$ cat src/rtl/collision_scan.sv
// collision_scan: sequential multi-snake collision checker.
// On start, the snake bodies and lengths are snapshotted. One body segment
// (target t, index s) is visited per cycle and compared against every live
// head. Death flags accumulate and are published with a one-cycle done pulse.
// Optional arena bound check: define COLLISION_WALL_EN.
module collision_scan #(
  parameter int NUM_SNAKES = 2,
  parameter int MAX_LEN    = 16,
  parameter int NUM_LEN    = 10,
  parameter int LEN_BITS   = 5,
  parameter int X_MAX      = 32,
  parameter int Y_MAX      = 24
) (
  input  logic                                  clk,
  input  logic                                  rst,
  input  logic                                  start,
  input  logic [NUM_SNAKES*MAX_LEN*NUM_LEN-1:0] snakes,
  input  logic [NUM_SNAKES*LEN_BITS-1:0]        lens,
  output logic                                  busy,
  output logic                                  done,
  output logic [NUM_SNAKES-1:0]                 dead,
  output logic                                  head_on
);

  localparam int TW = (NUM_SNAKES > 1) ? $clog2(NUM_SNAKES) : 1;
  localparam int SW = (MAX_LEN > 1) ? $clog2(MAX_LEN) : 1;
`ifdef COLLISION_WALL_EN
  localparam bit WALL_EN = 1'b1;
`else
  localparam bit WALL_EN = 1'b0;
`endif

  typedef enum logic [1:0] {IDLE, SCAN, DONE} state_t;

  state_t state, state_next;

  logic [NUM_LEN-1:0]  body  [NUM_SNAKES][MAX_LEN];
  logic [LEN_BITS-1:0] len_q [NUM_SNAKES];
  logic [TW-1:0]       t;
  logic [LEN_BITS-1:0] s;
  logic [NUM_SNAKES-1:0] scratch, scratch_next;
  logic                  scratch_ho, scratch_ho_next;
  logic                  first, last;

  assign first = (t == '0) && (s == LEN_BITS'(1));
  assign last  = (t == TW'(NUM_SNAKES - 1)) && (s == LEN_BITS'(MAX_LEN - 1));

  // State register
  always_ff @(posedge clk) begin
    if (rst) state <= IDLE;
    else     state <= state_next;
  end

  // Next-state logic
  always_comb begin
    state_next = state;
    case (state)
      IDLE:    if (start) state_next = SCAN;
      SCAN:    if (last)  state_next = DONE;
      DONE:    state_next = IDLE;
      default: state_next = IDLE;
    endcase
  end

  // Status outputs decoded from state
  always_comb begin
    busy = (state != IDLE);
    done = (state == DONE);
  end

  // Hits for the current (t, s) position, plus first-cycle head-on and wall checks
  always_comb begin
    scratch_next    = scratch;
    scratch_ho_next = scratch_ho;
    for (int unsigned h = 0; h < NUM_SNAKES; h++) begin
      if ((len_q[h] != '0) && (s < len_q[t]) && (body[h][0] == body[t][s[SW-1:0]]))
        scratch_next[h] = 1'b1;
    end
    if (first) begin
      for (int unsigned h = 0; h < NUM_SNAKES; h++) begin
        for (int unsigned g = 0; g < NUM_SNAKES; g++) begin
          if ((h != g) && (len_q[h] != '0) && (len_q[g] != '0) && (body[h][0] == body[g][0])) begin
            scratch_next[h] = 1'b1;
            scratch_ho_next = 1'b1;
          end
        end
        if (WALL_EN && (len_q[h] != '0) &&
            ((32'(body[h][0][NUM_LEN-1:NUM_LEN/2]) >= 32'(X_MAX)) ||
             (32'(body[h][0][NUM_LEN/2-1:0]) >= 32'(Y_MAX))))
          scratch_next[h] = 1'b1;
      end
    end
  end

  // Snapshot, scan counters, sticky scratch flags and published results
  always_ff @(posedge clk) begin
    if (rst) begin
      t          <= '0;
      s          <= LEN_BITS'(1);
      scratch    <= '0;
      scratch_ho <= 1'b0;
      dead       <= '0;
      head_on    <= 1'b0;
    end else begin
      case (state)
        IDLE: if (start) begin
          for (int unsigned k = 0; k < NUM_SNAKES; k++) begin
            for (int unsigned i = 0; i < MAX_LEN; i++)
              body[k][i] <= snakes[(k*MAX_LEN + i)*NUM_LEN +: NUM_LEN];
            len_q[k] <= (lens[k*LEN_BITS +: LEN_BITS] > LEN_BITS'(MAX_LEN)) ?
                        LEN_BITS'(MAX_LEN) : lens[k*LEN_BITS +: LEN_BITS];
          end
          t          <= '0;
          s          <= LEN_BITS'(1);
          scratch    <= '0;
          scratch_ho <= 1'b0;
        end
        SCAN: begin
          scratch    <= scratch_next;
          scratch_ho <= scratch_ho_next;
          // Results are loaded on the edge into DONE so they are valid with the pulse
          if (last) begin
            dead    <= scratch_next;
            head_on <= scratch_ho_next;
          end else if (s == LEN_BITS'(MAX_LEN - 1)) begin
            s <= LEN_BITS'(1);
            t <= t + TW'(1);
          end else begin
            s <= s + LEN_BITS'(1);
          end
        end
        default: ;
      endcase
    end
  end

endmodule

$ cat config.mk
export PLATFORM = ihp-sg13g2
export DESIGN_NAME = collision_scan
export DESIGN_NICKNAME = d
export VERILOG_FILES = /design/src/rtl/collision_scan.sv
export SDC_FILE = /design/constraint.sdc
export NUM_CORES = 1
export LEC_CHECK = 0
export CORE_MARGIN = 20
export CORE_UTILIZATION = 55
export CTS_CLUSTER_SIZE = 7
export DETAILED_ROUTE_END_ITERATION = 7
export DONT_BUFFER_PORTS = 1
export PLACE_DENSITY_LB_ADDON = 0.12
export SETUP_SLACK_MARGIN = 0.5
export SYNTH_ARGS = -nofsm -noshare
export SYNTH_HDL_FRONTEND = slang
export SYNTH_SLANG_ARGS = --single-unit
$ cat constraint.sdc
create_clock -name clk -period 2.1 [get_ports clk]
set_input_delay 0.42 -clock clk [delete_from_list [all_inputs] [get_ports clk]]
set_output_delay 0.42 -clock clk [all_outputs]
set_load 0.05 [all_outputs]
# Word-level counts from Yosys, hierarchy flattened
# Memories as Yosys holds them, arrays and structs flattened. A register that Yosys moved wholly into a read port is not among the register bits.
# Index checks and enable logic that the tools add are counted.
classes:
  addsub: 2
  order_cmp: 4
  n_eq_ne: 12
  mux: 35
  n_bitwise: 2
  n_reduce_logical: 19
ops:
  columns: ["op", "count"]
  rows:
  - ["$bmux W10 S4", 1]
  - ["$eq A10 B10 Y1", 4]
  - ["$mux W5", 5]
  - ["$mux W10", 2]
  - ["$mux W1", 18]
  - ["$gt A5 B5 Y1 const B", 2]
  - ["$pmux W5 S2", 1]
  - ["$reduce_bool A5 Y1", 2]
  - ["$logic_and A1 B1 Y1", 9]
  - ["$mux W2", 4]
  - ["$ne A2 B2 Y1 const B", 4]
  - ["$pmux W2 S2", 2]
  - ["$reduce_and A2 Y1", 3]
  - ["$add A5 B1 Y5 const B", 1]
  - ["$eq A5 B1 Y1 const B", 1]
  - ["$eq A5 B4 Y1 const B", 1]
  - ["$ge A5 B5 Y1 const B", 1]
  - ["$lt A5 B5 Y1", 1]
  - ["$not A4 Y5", 1]
  - ["$pmux W1 S2", 2]
  - ["$reduce_and A4 Y1", 1]
  - ["$reduce_bool A2 Y1", 2]
  - ["$reduce_and A3 Y1", 1]
  - ["$eq A2 B1 Y1 const B", 1]
  - ["4 further kinds", 4]
totals:
  register_bits: 14
  ramBits: 330
  in_bits: 333
  out_inout_bits: 5
  wordCells: 83
  n_memories: 2
mem_list:
  columns: ["memory", "depth", "word_bits", "read_ports", "rd_clocked_by_memory_dff", "wr", "line_no", "source"]
  rows:
  - ["body", 2, 160, 3, 1, 2, "37", "logic [NUM_LEN-1:0] body [NUM_SNAKES][MAX_LEN];"]
  - ["len_q", 2, 5, 3, 1, 2, "38", "logic [LEN_BITS-1:0] len_q [NUM_SNAKES];"]

# Depth between registers and ports, before layout
# Gate-level depths: netlist of run 1.
depth:
  depth_word: 10
  mapped_depth: 11
  depth_no_buf: 8

# Worst setup path after synthesis of run 1
# Ideal clock, no wire load.
synth_timing:
  path_type: "reg-to-reg"
  startpoint: "reg with a tool-made name"
  endpoint: "reg dead[0]"
  setup_time_ps: 139
  arrival_ps: 1567
  t_required_ps: 1961
  path_slack_ps: 393
  stages_incl_launch_ff: 12
  n_path_buf: 3
  period_less_slack_ps: 1707
  path_cell_list: "dfrbpq_1 -> buf_8 -> buf_16 -> buf_4 -> mux4_1 -> mux2_1 -> a22oi_1 -> nand3_1 -> xor2_1 -> nor4_1 -> nand4_1 -> a221oi_1"
synth_rtl:
  columns: ["element", "line_no", "source"]
  rows:
  - ["end signal, assigned", "123", "dead <= scratch_next;"]
  - ["end, declared", "21", "output logic [NUM_SNAKES-1:0] dead,"]

==> results of run 1 <==
[worst max-delay path by stage]
| stage | endpoint | from | cells past startpoint |
|---|---|---|---|
| final | dead[1] | flip-flop | 11 |
| after global routing | dead[0] | flip-flop | 9 |
| after detailed placement | dead[1] | flip-flop | 10 |
| after global placement | dead[1] | flip-flop | 10 |
| after CTS | dead[1] | flip-flop | 10 |
| after floorplan | dead[0] | flip-flop | 10 |
[Yosys cell counts (2+ instances only)]
library cell / n / area share (%)
sg13g2_a22oi_1: 19 / 0.69
sg13g2_xnor2_1: 24 / 1.2
sg13g2_mux2_1: 380 / 23
sg13g2_nand4_1: 11 / 0.40
sg13g2_or2_1: 3 / 0.091
sg13g2_nand2b_1: 22 / 0.66
sg13g2_dfrbpq_1: 345 / 56
sg13g2_o21ai_1: 28 / 0.85
sg13g2_nor3_1: 10 / 0.30
sg13g2_nand3b_1: 2 / 0.085
sg13g2_a221oi_1: 10 / 0.48
sg13g2_a21oi_1: 11 / 0.33
sg13g2_buf_1: 65 / 1.6
sg13g2_buf_8: 4 / 0.31
sg13g2_nor2b_1: 15 / 0.45
sg13g2_mux4_1: 70 / 8.9
sg13g2_nand3_1: 8 / 0.24
sg13g2_xor2_1: 12 / 0.58
sg13g2_nor4_1: 8 / 0.29
sg13g2_nand2_1: 18 / 0.43
sg13g2_inv_1: 12 / 0.22
sg13g2_or4_1: 4 / 0.19
sg13g2_nor2_1: 32 / 0.77
sg13g2_a21o_1: 4 / 0.17
sg13g2_inv_2: 2 / 0.048
sg13g2_buf_2: 9 / 0.27
sg13g2_and2_1: 12 / 0.36
sg13g2_buf_4: 13 / 0.63
[report_power, final]
group          internal [W]  switching [W]
sequential           0.0103       0.000504
clock               0.00422        0.00203
combinational       0.00116       0.000728
total                0.0157        0.00327
[sequential cells by signal, indices dropped and copies added, names as in the netlist, named ones only]
register / flops
scratch_ho: 1
dead: 2
head_on: 1
body: 320
s: 5
state: 2
scratch: 2
len_q: 10
t: 1
[kinds of logic after synthesis]
| kind of cell | share of synthesized area [%] |
|---|---|
| multiplexers | 31.8 |
| flip-flops | 56.3 |
| AND/OR/NAND/NOR | 4.42 |
| buffers and inverters | 3.20 |
| AO/OA/AOI/OAI | 2.52 |
| XOR/XNOR | 1.74 |
| other | 0.0242 |
[layer usage]
| layer | up-vias | track usage, % | wire length (µm) |
|---|---|---|---|
| Metal5 | - | 0 | 14 |
| Metal3 | 149 | 18.2 | 29600 |
| Metal1 | 5155 | - | - |
| Metal2 | 4533 | 25.5 | 32300 |
| Metal4 | 4 | 0.262 | 1430 |
[cell type report]
| type | instances | area share (%) |
|---|---|---|
| clock buffer | 66 | 7.82 |
| inverter | 14 | 0.223 |
| multi-input combinational | 706 | 34.1 |
| sequential | 345 | 47.2 |
| tie | 345 | 7.00 |
| timing repair buffer | 133 | 3.59 |
[timing repair]
item	in CTS	in global routing
pin swaps	9	3
setup buffers	8	0
endpoints found under the setup margin	69	14
hold endpoints to repair	0	0
resized for setup	13	10
cloned	0	0
[per-stage QoR]
step / TNS [ns] / hold slack, ns / utilization [%] / instances
4_1_cts: 0 / 0.137 / 66.5 / 1609
5_1_grt: -0.00256 / 0.131 / 66.5 / 1609
3_3_place_gp: 0 / 0.293 / 61.0 / 1535
2_1_floorplan: 0 / 0.272 / - / 1502
6_report: 0 / 0.146 / 66.5 / 1609
3_5_place_dp: 0 / 0.289 / 61.0 / 1535
==> results list, run 1 <==
- Overflow left after global routing: 0
* Hold Crit Depth: 1
- The filler cells instantiated in the layout total 2,318.
- The area growth from synthesis to layout is 19.2%.
* Number of buffers and inverters on the critical path: 3
* Worst clock skew: 0.0113 ns
- After routing the design area is 35,800 µm².
* Number of antenna violations at the first check in global routing: 0
- The die is 274 µm tall.
- RePlAce Congestion: 0.580
- Maximum number of pins on one net before global-route repair: 17
- The cell family contributing the most delay on the critical path is multiplexers.
- For this run, design rule violations remaining after detail routing come to 0.
- In the synthesized netlist the dominant register cell turns out to be sg13g2_dfrbpq_1.
* Per-cell routed wire length: 39.3 µm
- The number of max-fanout violations in the final report came to 0.
- Num CTS Buffers: 59
* Hold violation total from the final report: 0
- For the pin with the worst max-slew slack, the measured transition is 0.532 ns.
* Critical register-to-register path endpoint: dead[1]
- The critical path is of the flip-flop to flip-flop type.
* Average cell area after synthesis: ~26 µm²
* Total GRT Usage: 10.8%
- The netlist uses 33 different library cells.
- Buffers inserted to repair hold after CTS numbered 0.
- Post-Synthesis Cells: 1,158
* Ordered list of cells on the worst path: buf_8, buf_8, buf_8, mux4_1, mux2_1, mux2_1, xnor2_1, nand4_1, o21ai_1, nand4_1, a221oi_1
* VDD IR max: ~9400 µV
* RSZ-0062 raised after global routing: true
- Data on the critical path is required at its endpoint by 2.29 ns.
- Kind of start point of the critical path: flip-flop
* Remaining antenna violation count: 0
- Summed over all nets, the half-perimeter wirelength after detailed placement is ~52 mm.
* Area of the multi-input gates: 12,200 µm²
* Flip-flop and latch area: 16,900 µm²
- At the worst endpoint, the arrival time is 2.19 ns.
* Most frequent cells in the layout: sg13g2_mux2_1 (378), sg13g2_tiehi (345), sg13g2_dfrbpq_1 (343)
* Post-placement worst setup slack: 0.0399 ns
- TritonCTS built the clock tree.
* Relative slew slack: 78.8%
- Setup violations remaining at the end of the flow were counted as 0.
- HP Class: input pin to flip-flop
* Critical Path Fanout Max: 8
* Taps Inserted: 0
* Via count of the first global-routing pass: between 10,000 and 15,000
* Synthesis Warnings: 1
- The post-route netlist has a little under 8% of its cells at a drive strength greater than 1.
- Most common cell after layout, fill and taps aside: sg13g2_mux2_1
- For this run, the detailed router's first-pass iteration total came to 4.
- 0 antenna diodes ended up in the layout.
- The tree is rooted in a sg13g2_buf_8.
* Core region area: 53,800 µm²
* Final clock period utilization by the worst path: 95.1%
- WL final: 63.3 mm
- MaxCap Viol Count: 0
- Buffer depth of the longest clock path: 3
- Routed via count: a little under 10,000
- Pwr Density: 529 nW/µm²
* Net count reported at finish: 1,937
- The worst setup path is captured at a flip-flop.
- Buffers added on ports: 0
- After synthesis, flip-flops and latches occupy 56.3% of the total area.
- Synthesis-stage register bit count: 345
- Result of the run: completed
- Count of final max-slew check failures: 0
- Iteration-0 DRC Markers: 454
* Horizontal extent of the die: 274 µm
- R2r setup slk: 0.10 ns
- For this design, the slowest cell found on the critical path is sg13g2_mux4_1.
* I/O pin total: 338
* TritonCTS sink count: approximately 350
* Crit path time final: between 1.5 and 2 ns
* Wire length of the first global-routing pass: 89.8 mm
- Endpoint of the worst hold-timing path: scratch[0]
- Later-pin clock latency in the skew report: roughly 0.34 ns
- Peak Freq: 500 MHz
* Effective utilization at floorplan: 55.8%
- Number of core rows: 61
* Die area: ~75,000 µm²
- Summed over all cells, the static leakage comes to 1410 nW.
- Worst reg2reg path depth: 11
* Maximum level of the CTS H-tree: 3
* Via density per instance: roughly 6.1
* Post-synth design cell area: roughly 30,000 µm²
- The placed instances occupy a cell area of 32,800 µm².
- Once routing completed, OpenROAD measured the worst setup slack at 0.102 ns.
- Overall power: ~0.019 W
* Worst path most repeated cell: sg13g2_buf_8
- Worst min-delay path startpoint: rst
- After clock tree synthesis, the clock-pin slew on the worst setup and hold paths is 0.03 ns.
* CP max stage delay: 0.23 ns
No activity file was read; power rests on OpenSTA's default activity.
==> run 2: changes to the inputs <==
Settings changed: ABC_AREA from default to 1.
==> run 2 against run 1 <==
Register-to-register slack better by 0.20 ns. Setup slack improved by 0.20 ns. Critical path type unchanged. Highest routed layer unchanged. Global-route usage up 0.93 points. Combinational power is 23% higher. Synthesized area is 10% higher. Total power is 2.5% higher. Via count up 44%. Synthesized cell count up 77%. Critical endpoint is now scratch[0]. Critical path depth increased by 7. Routed wire length rose by 18%.
==> results list, run 2 <==
* Fraction of the yosys area taken by sequential cells: 51.1% (-5.2 points)
* Core region area: 59,200 µm² (+10%)
* Hold Crit Depth: 1 (unchanged)
* Largest area contributor in the synthesized netlist: sg13g2_dfrbpq_1
- The clock transition time at the flip-flop clock pins of the worst setup and hold paths is 0.03 ns (about the same).
* Buffer depth of the longest clock path: 3 (unchanged)
* Number of failing setup endpoints in the final timing report: 0 (unchanged)
- The total number of clock tree sinks came to 345 (unchanged).
- Buffers added on ports: 0 (unchanged)
* MaxCap Viol Count: 0 (unchanged)
- Counting stages on the worst path, the most repeated cell is sg13g2_nand2_2.
* CP max stage delay: 0.27 ns (+0.04 ns)
- The leakage power came to 1510 nW (+7.3%).
* Num CTS Buffers: 59 (unchanged)
- Area post-placement: 35,300 µm² (+7.6%)
* Final clock period utilization by the worst path: 85.5% (-9.7 points)
- Synthesis Warnings: 1 (unchanged)
- The total power divided by cell area came to 495 nW/µm² (-6.4%).
- The total power of the final layout is 0.0194 W (+2.5%).
- Length of routed Metal4 wiring: 2.65 mm (+85%)
* Worst reg2reg path depth: 18 (+7)
* Number of max-fanout violations in the final report: 0 (unchanged)
* Critical Path Fanout Max: 8 (unchanged)
* Delay-heaviest family, CP: simple AND/OR/NAND/NOR gates
* Largest registers: body (320), len_q (10), s (5)
- Max FFs per register: 320 (unchanged)
- Least-Margin Pin Slew: 0.533 ns (+0.00138 ns)
* Number of antenna violations at the first check in global routing: 0 (unchanged)
* Effective utilization at floorplan: 55.9% (about the same)
- Via density per instance: 5.53 (-9.6%)
* Worst min-delay path startpoint: rst
- Per-cell routed wire length: 29.1 µm (-26%)
- The highest achievable clock rate is 557 MHz (+11%).
* Number of core rows: 64 (+4.9%)
* Net count reported at finish: 2,888 (+49%)
- Die area: 81,400 µm² (+8.6%)
- Synthesis-stage register bit count: 345 (unchanged)
- Taps Inserted: 0 (unchanged)
- Maximum number of pins on one net before global-route repair: 14 (-3)
- Metal3 wire length: 33.5 mm (+13%)
- In this run the clock root is driven by a sg13g2_buf_8.
- The min-delay analysis places its worst path in the category input pin to flip-flop.
- The number of placed I/O pins came to 338 (unchanged).
* Switching share of total power: 19.2% (+2.0 points)
- R2r setup slk: 0.31 ns (+0.20 ns)
- The die extent in x is 285 µm (+4.2%).
- The run finished with clean final reports.
- The average footprint of a synthesized cell came to 16.1 µm² (-38%).
- Kind of start point of the critical path: flip-flop
* Most frequent cells in the layout: sg13g2_nand2_1 (592), sg13g2_tiehi (345), sg13g2_dfrbpq_1 (342)
* Fin Setup TNS: 0 ns (unchanged)
* Relative slew slack: 78.7% (about the same)
* Worst clock skew: 0.00957 ns (-0.00176 ns)
- Cell variety after synth: 32 (-3.0%)
- The final RePlAce weighted congestion is 0.562 (-3.1%).
* Iteration-0 DRC Markers: 702 (+55%)
- The proportion of layout cells with a drive suffix above 1 is 12.3% (+4.5 points).
- The combinational power share is 11.9% (+1.9 points).
* Number of buffers and inverters on the critical path: 3 (unchanged)
- Antenna diode count: 0 (unchanged)
* Synth top area share: 51.1% (-5.2 points)
- The largest vdd supply drop was 12,400 µV (+31%).
- Remaining antenna violation count: 0 (unchanged)
- Post-synth design cell area: 33,100 µm² (+10%)
- Wire length of the first global-routing pass: 108 mm (+20%)
* Hold violation total from the final report: 0 (unchanged)
- Most used flip-flop cell after synthesis: sg13g2_dfrbpq_1
- Crit path required time: 2.31 ns (+0.02 ns)
- Setup repair after global routing could not meet its margin everywhere.
- Synth-to-layout area growth: 18.5%
- Metal2 wire length: 38.3 mm (+19%)
- The number of instances in the placed design came to 2,478 (+61%).
* WL final: 74.5 mm (+18%)
* First-pass DRT Iterations: 5 (+1)
* Final standard cell utilization of the core: 66.2% (-0.38 points)
- Post-Synthesis Cells: 2,055 (+77%)
- The fraction of power consumed by sequential logic came to 55.7% (-1.3 points).
* Routed via count: 14,147 (+44%)
- TritonCTS built the clock tree.
- The most common cell in the synthesized netlist is sg13g2_nand2_1.
- The die boundary height is 285 µm (+4.2%).
- NetSw: 0.00373 W (+14%)
- Hold buffers post-CTS: 0 (unchanged)
* Count of final max-slew check failures: 0 (unchanged)
- The H-tree depth came to 3 (unchanged).
* Type of destination of the critical path: flip-flop
* Cell Count, Final, Fillers Out: 2,560 (+59%)
- The register with the most flip-flops in the final layout is body.
- Detailed placer's ending HPWL: 61.4 mm (+18%)
* Worst setup path class: flip-flop to flip-flop
* Endpoint of the worst hold-timing path: scratch[1]
- Cell types with the highest counts after synthesis: sg13g2_nand2_1 (636), sg13g2_dfrbpq_1 (345), sg13g2_o21ai_1 (216), sg13g2_inv_1 (198), sg13g2_mux2_1 (147)
* Overflow left after global routing: 0 (unchanged)
* Later-pin clock latency in the skew report: 0.34 ns (about the same)
- The overall global routing resource usage was 11.7% (+0.93 points).
- Post-route DRC violation count: 0 (unchanged)
* Power Internal: 0.0157 W (about the same)
- In the post-synthesis netlist, the biggest area contributors are sg13g2_dfrbpq_1 (51%), sg13g2_nand2_1 (14%), sg13g2_mux2_1 (8.1%).
- Crit path time final: 1.79 ns (-0.203 ns)
- The library cell used most frequently in the layout, excluding fill and tap cells, is sg13g2_nand2_1.
* Via count of the first global-routing pass: 14,473 (+34%)
* Finished layout cell area: 39,200 µm² (+9.5%)
- The fraction of power consumed by the clock network is 32.4% (-0.6 points).
- Ordered list of cells on the worst path: inv_8, buf_16, buf_4, nand2_1, nand3_1, nand2_1, nand2_1, nand2_2, nand3_1, nand2_2, nand2_2, nand2_2, nand2_2, nor3_2, nand2_2, nand2_2, nand2_2, a21oi_2
* Data arrival time of the critical path: 2.00 ns (-0.19 ns)
- In this run the critical register-to-register path is captured at scratch[0].
- On the critical path, the stage with the largest delay is an instance of sg13g2_dfrbpq_2.
## run 2: how the worst max path moves through the flow
| stage | slack (ns) | start | cells after the start | endpoint |
|---|---|---|---|---|
| after floorplan | 0.64 | flip-flop | 18 | scratch[0] |
| after global placement | 0.18 | flip-flop | 18 | scratch[0] |
| after detailed placement | 0.14 | flip-flop | 18 | scratch[0] |
| after CTS | 0.36 | flip-flop | 18 | scratch[1] |
| after global routing | 0.18 | flip-flop | 17 | scratch[0] |
| final | 0.31 | flip-flop | 18 | scratch[0] |
## run 2: power groups by stage
stage | logic [W] | registers [W] | clock network (W)
6_report | 0.00232 | 0.0108 | 0.00628
5_1_grt | 0.00259 | 0.0109 | 0.00654
4_1_cts | 0.00225 | 0.0108 | 0.00630
3_5_place_dp | 0.00219 | 0.0109 | 0
3_3_place_gp | 0.00215 | 0.0108 | 0
2_1_floorplan | 0.00172 | 0.0107 | 0
## run 2: per-layer routing
| layer | part of all wire (%) | GRT usage [%] |
|---|---|---|
| Metal5 | 0.0027 | 0 |
| Metal4 | 3.6 | 0.489 |
| Metal3 | 45 | 18.8 |
| Metal2 | 51 | 28.7 |
## run 2: cell families (layout without fill, tap and decap cells)
group                     Yosys count  after routing  share of synthesized area, %
and+or+nand+nor                   909            909                          21.6
muxes                             147            147                          8.06
other                               1            345                        0.0219
AOI/OAI and AO/OA                 309            309                          8.62
DFF                               345            345                          51.1
buffers and inverters             333            494                          10.1
xor gates and xnor gates           11             11                         0.483
## run 2: repair_timing
| item | in CTS | in global routing |
|---|---|---|
| resized for setup | 100 | 69 |
| pin swaps | 39 | 61 |
| setup endpoints to repair | 17 | 17 |
| setup buffers | 7 | 9 |
## run 2: final cells by class
type	count	area, µm²
clock buffer	66	2800
sequential	345	16900
multi-input combinational	1376	13100
timing repair buffer	224	2670
fill	2878	20000
inverter	204	1180
tie	345	2500
## run 2: stage by stage
step / hold WS, ns / worst slack (ns)
floorplan: 0.278 / 0.637
global placement: 0.291 / 0.184
detailed placement: 0.294 / 0.142
CTS: 0.134 / 0.355
global route: 0.128 / 0.182
finish: 0.145 / 0.305
==> run 3: changes to the inputs <==
==> constraint.sdc (replaced) <==
create_clock -name clk -period 2.1 [get_ports clk]
set_input_delay 0.42 -clock clk [delete_from_list [all_inputs] [get_ports clk]]
set_output_delay 0.42 -clock clk [all_outputs]
set_load 0.1 [all_outputs]
==> run 3 against run 2 <==
Sequential power is essentially flat. Largest power group unchanged. Combinational power shrank 3%. Critical path type unchanged. Largest cell class unchanged. Non-clock buffer count fell by 6. Register-to-register slack gained 0.03 ns.
==> results list, run 3 (synthesis results as in run 2) <==
- The flow ran to the end, and the final reports show no timing, DRC or antenna violations.
- Pwr Density: 501 nW/µm² (+1.1%)
- Antenna diode count: 0 (unchanged)
* Flip-flop and latch area: 16,900 µm² (unchanged)
- Worst clock skew: 0.0109 ns (+0.00135 ns)
- Crit path required time: 2.31 ns (about the same)
- The number of placed I/O pins was 338 (unchanged).
* Later-pin clock latency in the skew report: 0.34 ns (about the same)
- The maximum clock path buffer count was 3 (unchanged).
- The H-tree depth was 3 (unchanged).
* Worst path most repeated cell: sg13g2_nand2_2
* Area post-placement: 35,100 µm² (-0.57%)
- MaxCap Viol Count: 0 (unchanged)
* Crit path time final: 1.77 ns (-0.0277 ns)
- The overall global routing resource usage came to 11.7% (about the same).
- Fraction of final layout cells sized beyond drive strength 1: 10.5% (-1.9 points)
- Worst min-delay path startpoint: rst
* Largest registers: body (320), len_q (10), s (5)
- The total routed wirelength came to 73.6 mm (-1.2%).
- Kind of start point of the critical path: flip-flop
- The critical path goes through inv_16, nor2_2, buf_8, buf_2, buf_1, a22oi_1, a21oi_1, nor2_2, buf_1, nand2_2, nand2_2, nand2_2, nand2_2, nor3_2, nand2_2, nand2_2, nand2_2, a21oi_2.
- The area of the die was 81,400 µm² (unchanged).
* Most frequent cells in the layout: sg13g2_nand2_1 (616), sg13g2_tiehi (345), sg13g2_dfrbpq_1 (342)
- The antenna violation net count after detailed routing is 0 (unchanged).
* Largest register by flop count: body
- The number of endpoints with negative hold slack in the final report came to 0 (unchanged).
* Relative slew slack: 79.0% (+0.26 points)
- The starting DRC count in detailed routing is 795 (+13%).
* Count of final max-slew check failures: 0 (unchanged)
- The die extent in x was 285 µm (unchanged).
* Floorplan die height: 285 µm (unchanged)
- Leakage power: 1510 nW (-0.40%)
* Crit path max-delay cell type: sg13g2_dfrbpq_2
- Final clock period utilization by the worst path: 84.2% (-1.3 points)
* Overflow left after global routing: 0 (unchanged)
- Routed via count: 14,036 (-0.78%)
* Root Buffer Master: sg13g2_buf_8
- The number of remaining DRC errors is 0 (unchanged).
* Data arrival time of the critical path: 1.98 ns (-0.02 ns)
* RePlAce Congestion: 0.564 (+0.25%)
- The wire length of the first global-routing pass came to 108 mm (about the same).
- Number of failing setup endpoints in the final timing report: 0 (unchanged)
- The total number of clock tree sinks was 345 (unchanged).
- The final setup TNS came to 0 ns (unchanged).
- Via density per instance: 5.50 (-0.55%)
- Core region area: 59,200 µm² (unchanged)
- Number of core rows: 64 (unchanged)
- Number of antenna violations at the first check in global routing: 0 (unchanged)
- Taps Inserted: 0 (unchanged)
- Launch point of the worst reg-to-reg path: s[1]
- The design area was 38,600 µm² (-1.6%).
- In this run the worst setup path begins at s[1].
* Synth-to-layout area growth: 16.6%
- Peak Freq: 566 MHz (+1.6%)
- Net count reported at finish: 2,882 (-0.21%)
* CP max stage delay: 0.26 ns (about the same)
* Num CTS Buffers: 59 (unchanged)
- Maximum number of pins on one net before global-route repair: 14 (unchanged)
- The footprint of the multi-input gates is 13,000 µm² (-0.94%).
- Type of destination of the critical path: flip-flop
* CTS clock-pin slew for the worst setup and hold paths: 0.03 ns (about the same)
* Per-cell routed wire length: 28.8 µm (-0.95%)
* Buffers added on ports: 0 (unchanged)
- RSZ-0062 raised after global routing: true
- Detailed placer's ending HPWL: 61.1 mm (-0.47%)
* HP Class: input pin to flip-flop
- The flip-flop count of the largest register after layout is 320 (unchanged).
- Leaving out fill and tap cells, the most frequent cell in the layout is sg13g2_nand2_1.
- The number of iterations in the first detailed-routing pass was 5 (unchanged).
* Number of fill cells: 3,019 (+4.9%)
- TritonCTS built the clock tree.
* Least-Margin Pin Slew: 0.527 ns (-0.00640 ns)
- The number of global-route vias before repair was 14,580 (+0.74%).
* Effective utilization at floorplan: 55.9% (unchanged)
- Worst setup path class: flip-flop to flip-flop
- VDD IR max: 11,900 µV (-4.1%)
- Critical Path Fanout Max: 7 (-1)
- The number of max-fanout violations in the final report came to 0 (unchanged).
run 3: worst paths after layout:
check	end	slack (ns)	cells past startpoint
max	scratch[0]	0.33	18
min	scratch[1]	0.14	1
max reg2reg	scratch[0]	0.33	18
min reg2reg	body[0][5]	0.30	2
run 3: metal layers:
| metal | vias up | global-route usage (%) | wire length (µm) |
|---|---|---|---|
| Metal1 | 7492 | - | - |
| Metal2 | 6229 | 28.6 | 38300 |
| Metal3 | 313 | 19.1 | 33300 |
| Metal4 | 2 | 0.138 | 1950 |
| Metal5 | - | 0 | 36 |
run 3: timing repair:
action	CTS	global route
setup buffers	10	4
pin swaps	39	28
setup endpoints to repair	4	64
gates resized for setup	80	30
hold buffers	0	0
run 3: report_power, final:
group          switching [W]  total (W)  internal, W
sequential          0.000368     0.0108       0.0104
combinational        0.00128    0.00226     0.000979
clock                0.00203    0.00626      0.00422
total                0.00368     0.0193       0.0156
run 3: worst max-delay path, delay by kind of cell (launching register included):
family	cells	cell delay (ns)
AOI/OAI and AO/OA	3	0.27
DFF	1	0.26
buffers and inverters	5	0.49
and+or+nand+nor	10	0.63
run 3: layout make-up:
| cell class | instances | area share [%] |
|---|---|---|
| Timing Repair Buffer | 218 | 5.68 |
| Sequential cell | 345 | 43.8 |
| Clock buffer | 66 | 7.25 |
| Inverter | 204 | 3.06 |
| Tie cell | 345 | 6.49 |
| Multi-Input combinational cell | 1376 | 33.7 |
run 3: metrics by stage:
| step | power [W] | util, % | hold slack [ns] | cells | setup WS (ns) |
|---|---|---|---|---|---|
| floorplan | 0.0124 | - | 0.278 | 2399 | 0.637 |
| global placement | 0.0130 | 59.3 | 0.291 | 2474 | 0.176 |
| detailed placement | 0.0130 | 59.3 | 0.294 | 2474 | 0.145 |
| CTS | 0.0193 | 64.8 | 0.128 | 2550 | 0.343 |
| global route | 0.0199 | 65.1 | 0.119 | 2554 | 0.208 |
| finish | 0.0193 | 65.1 | 0.140 | 2554 | 0.333 |
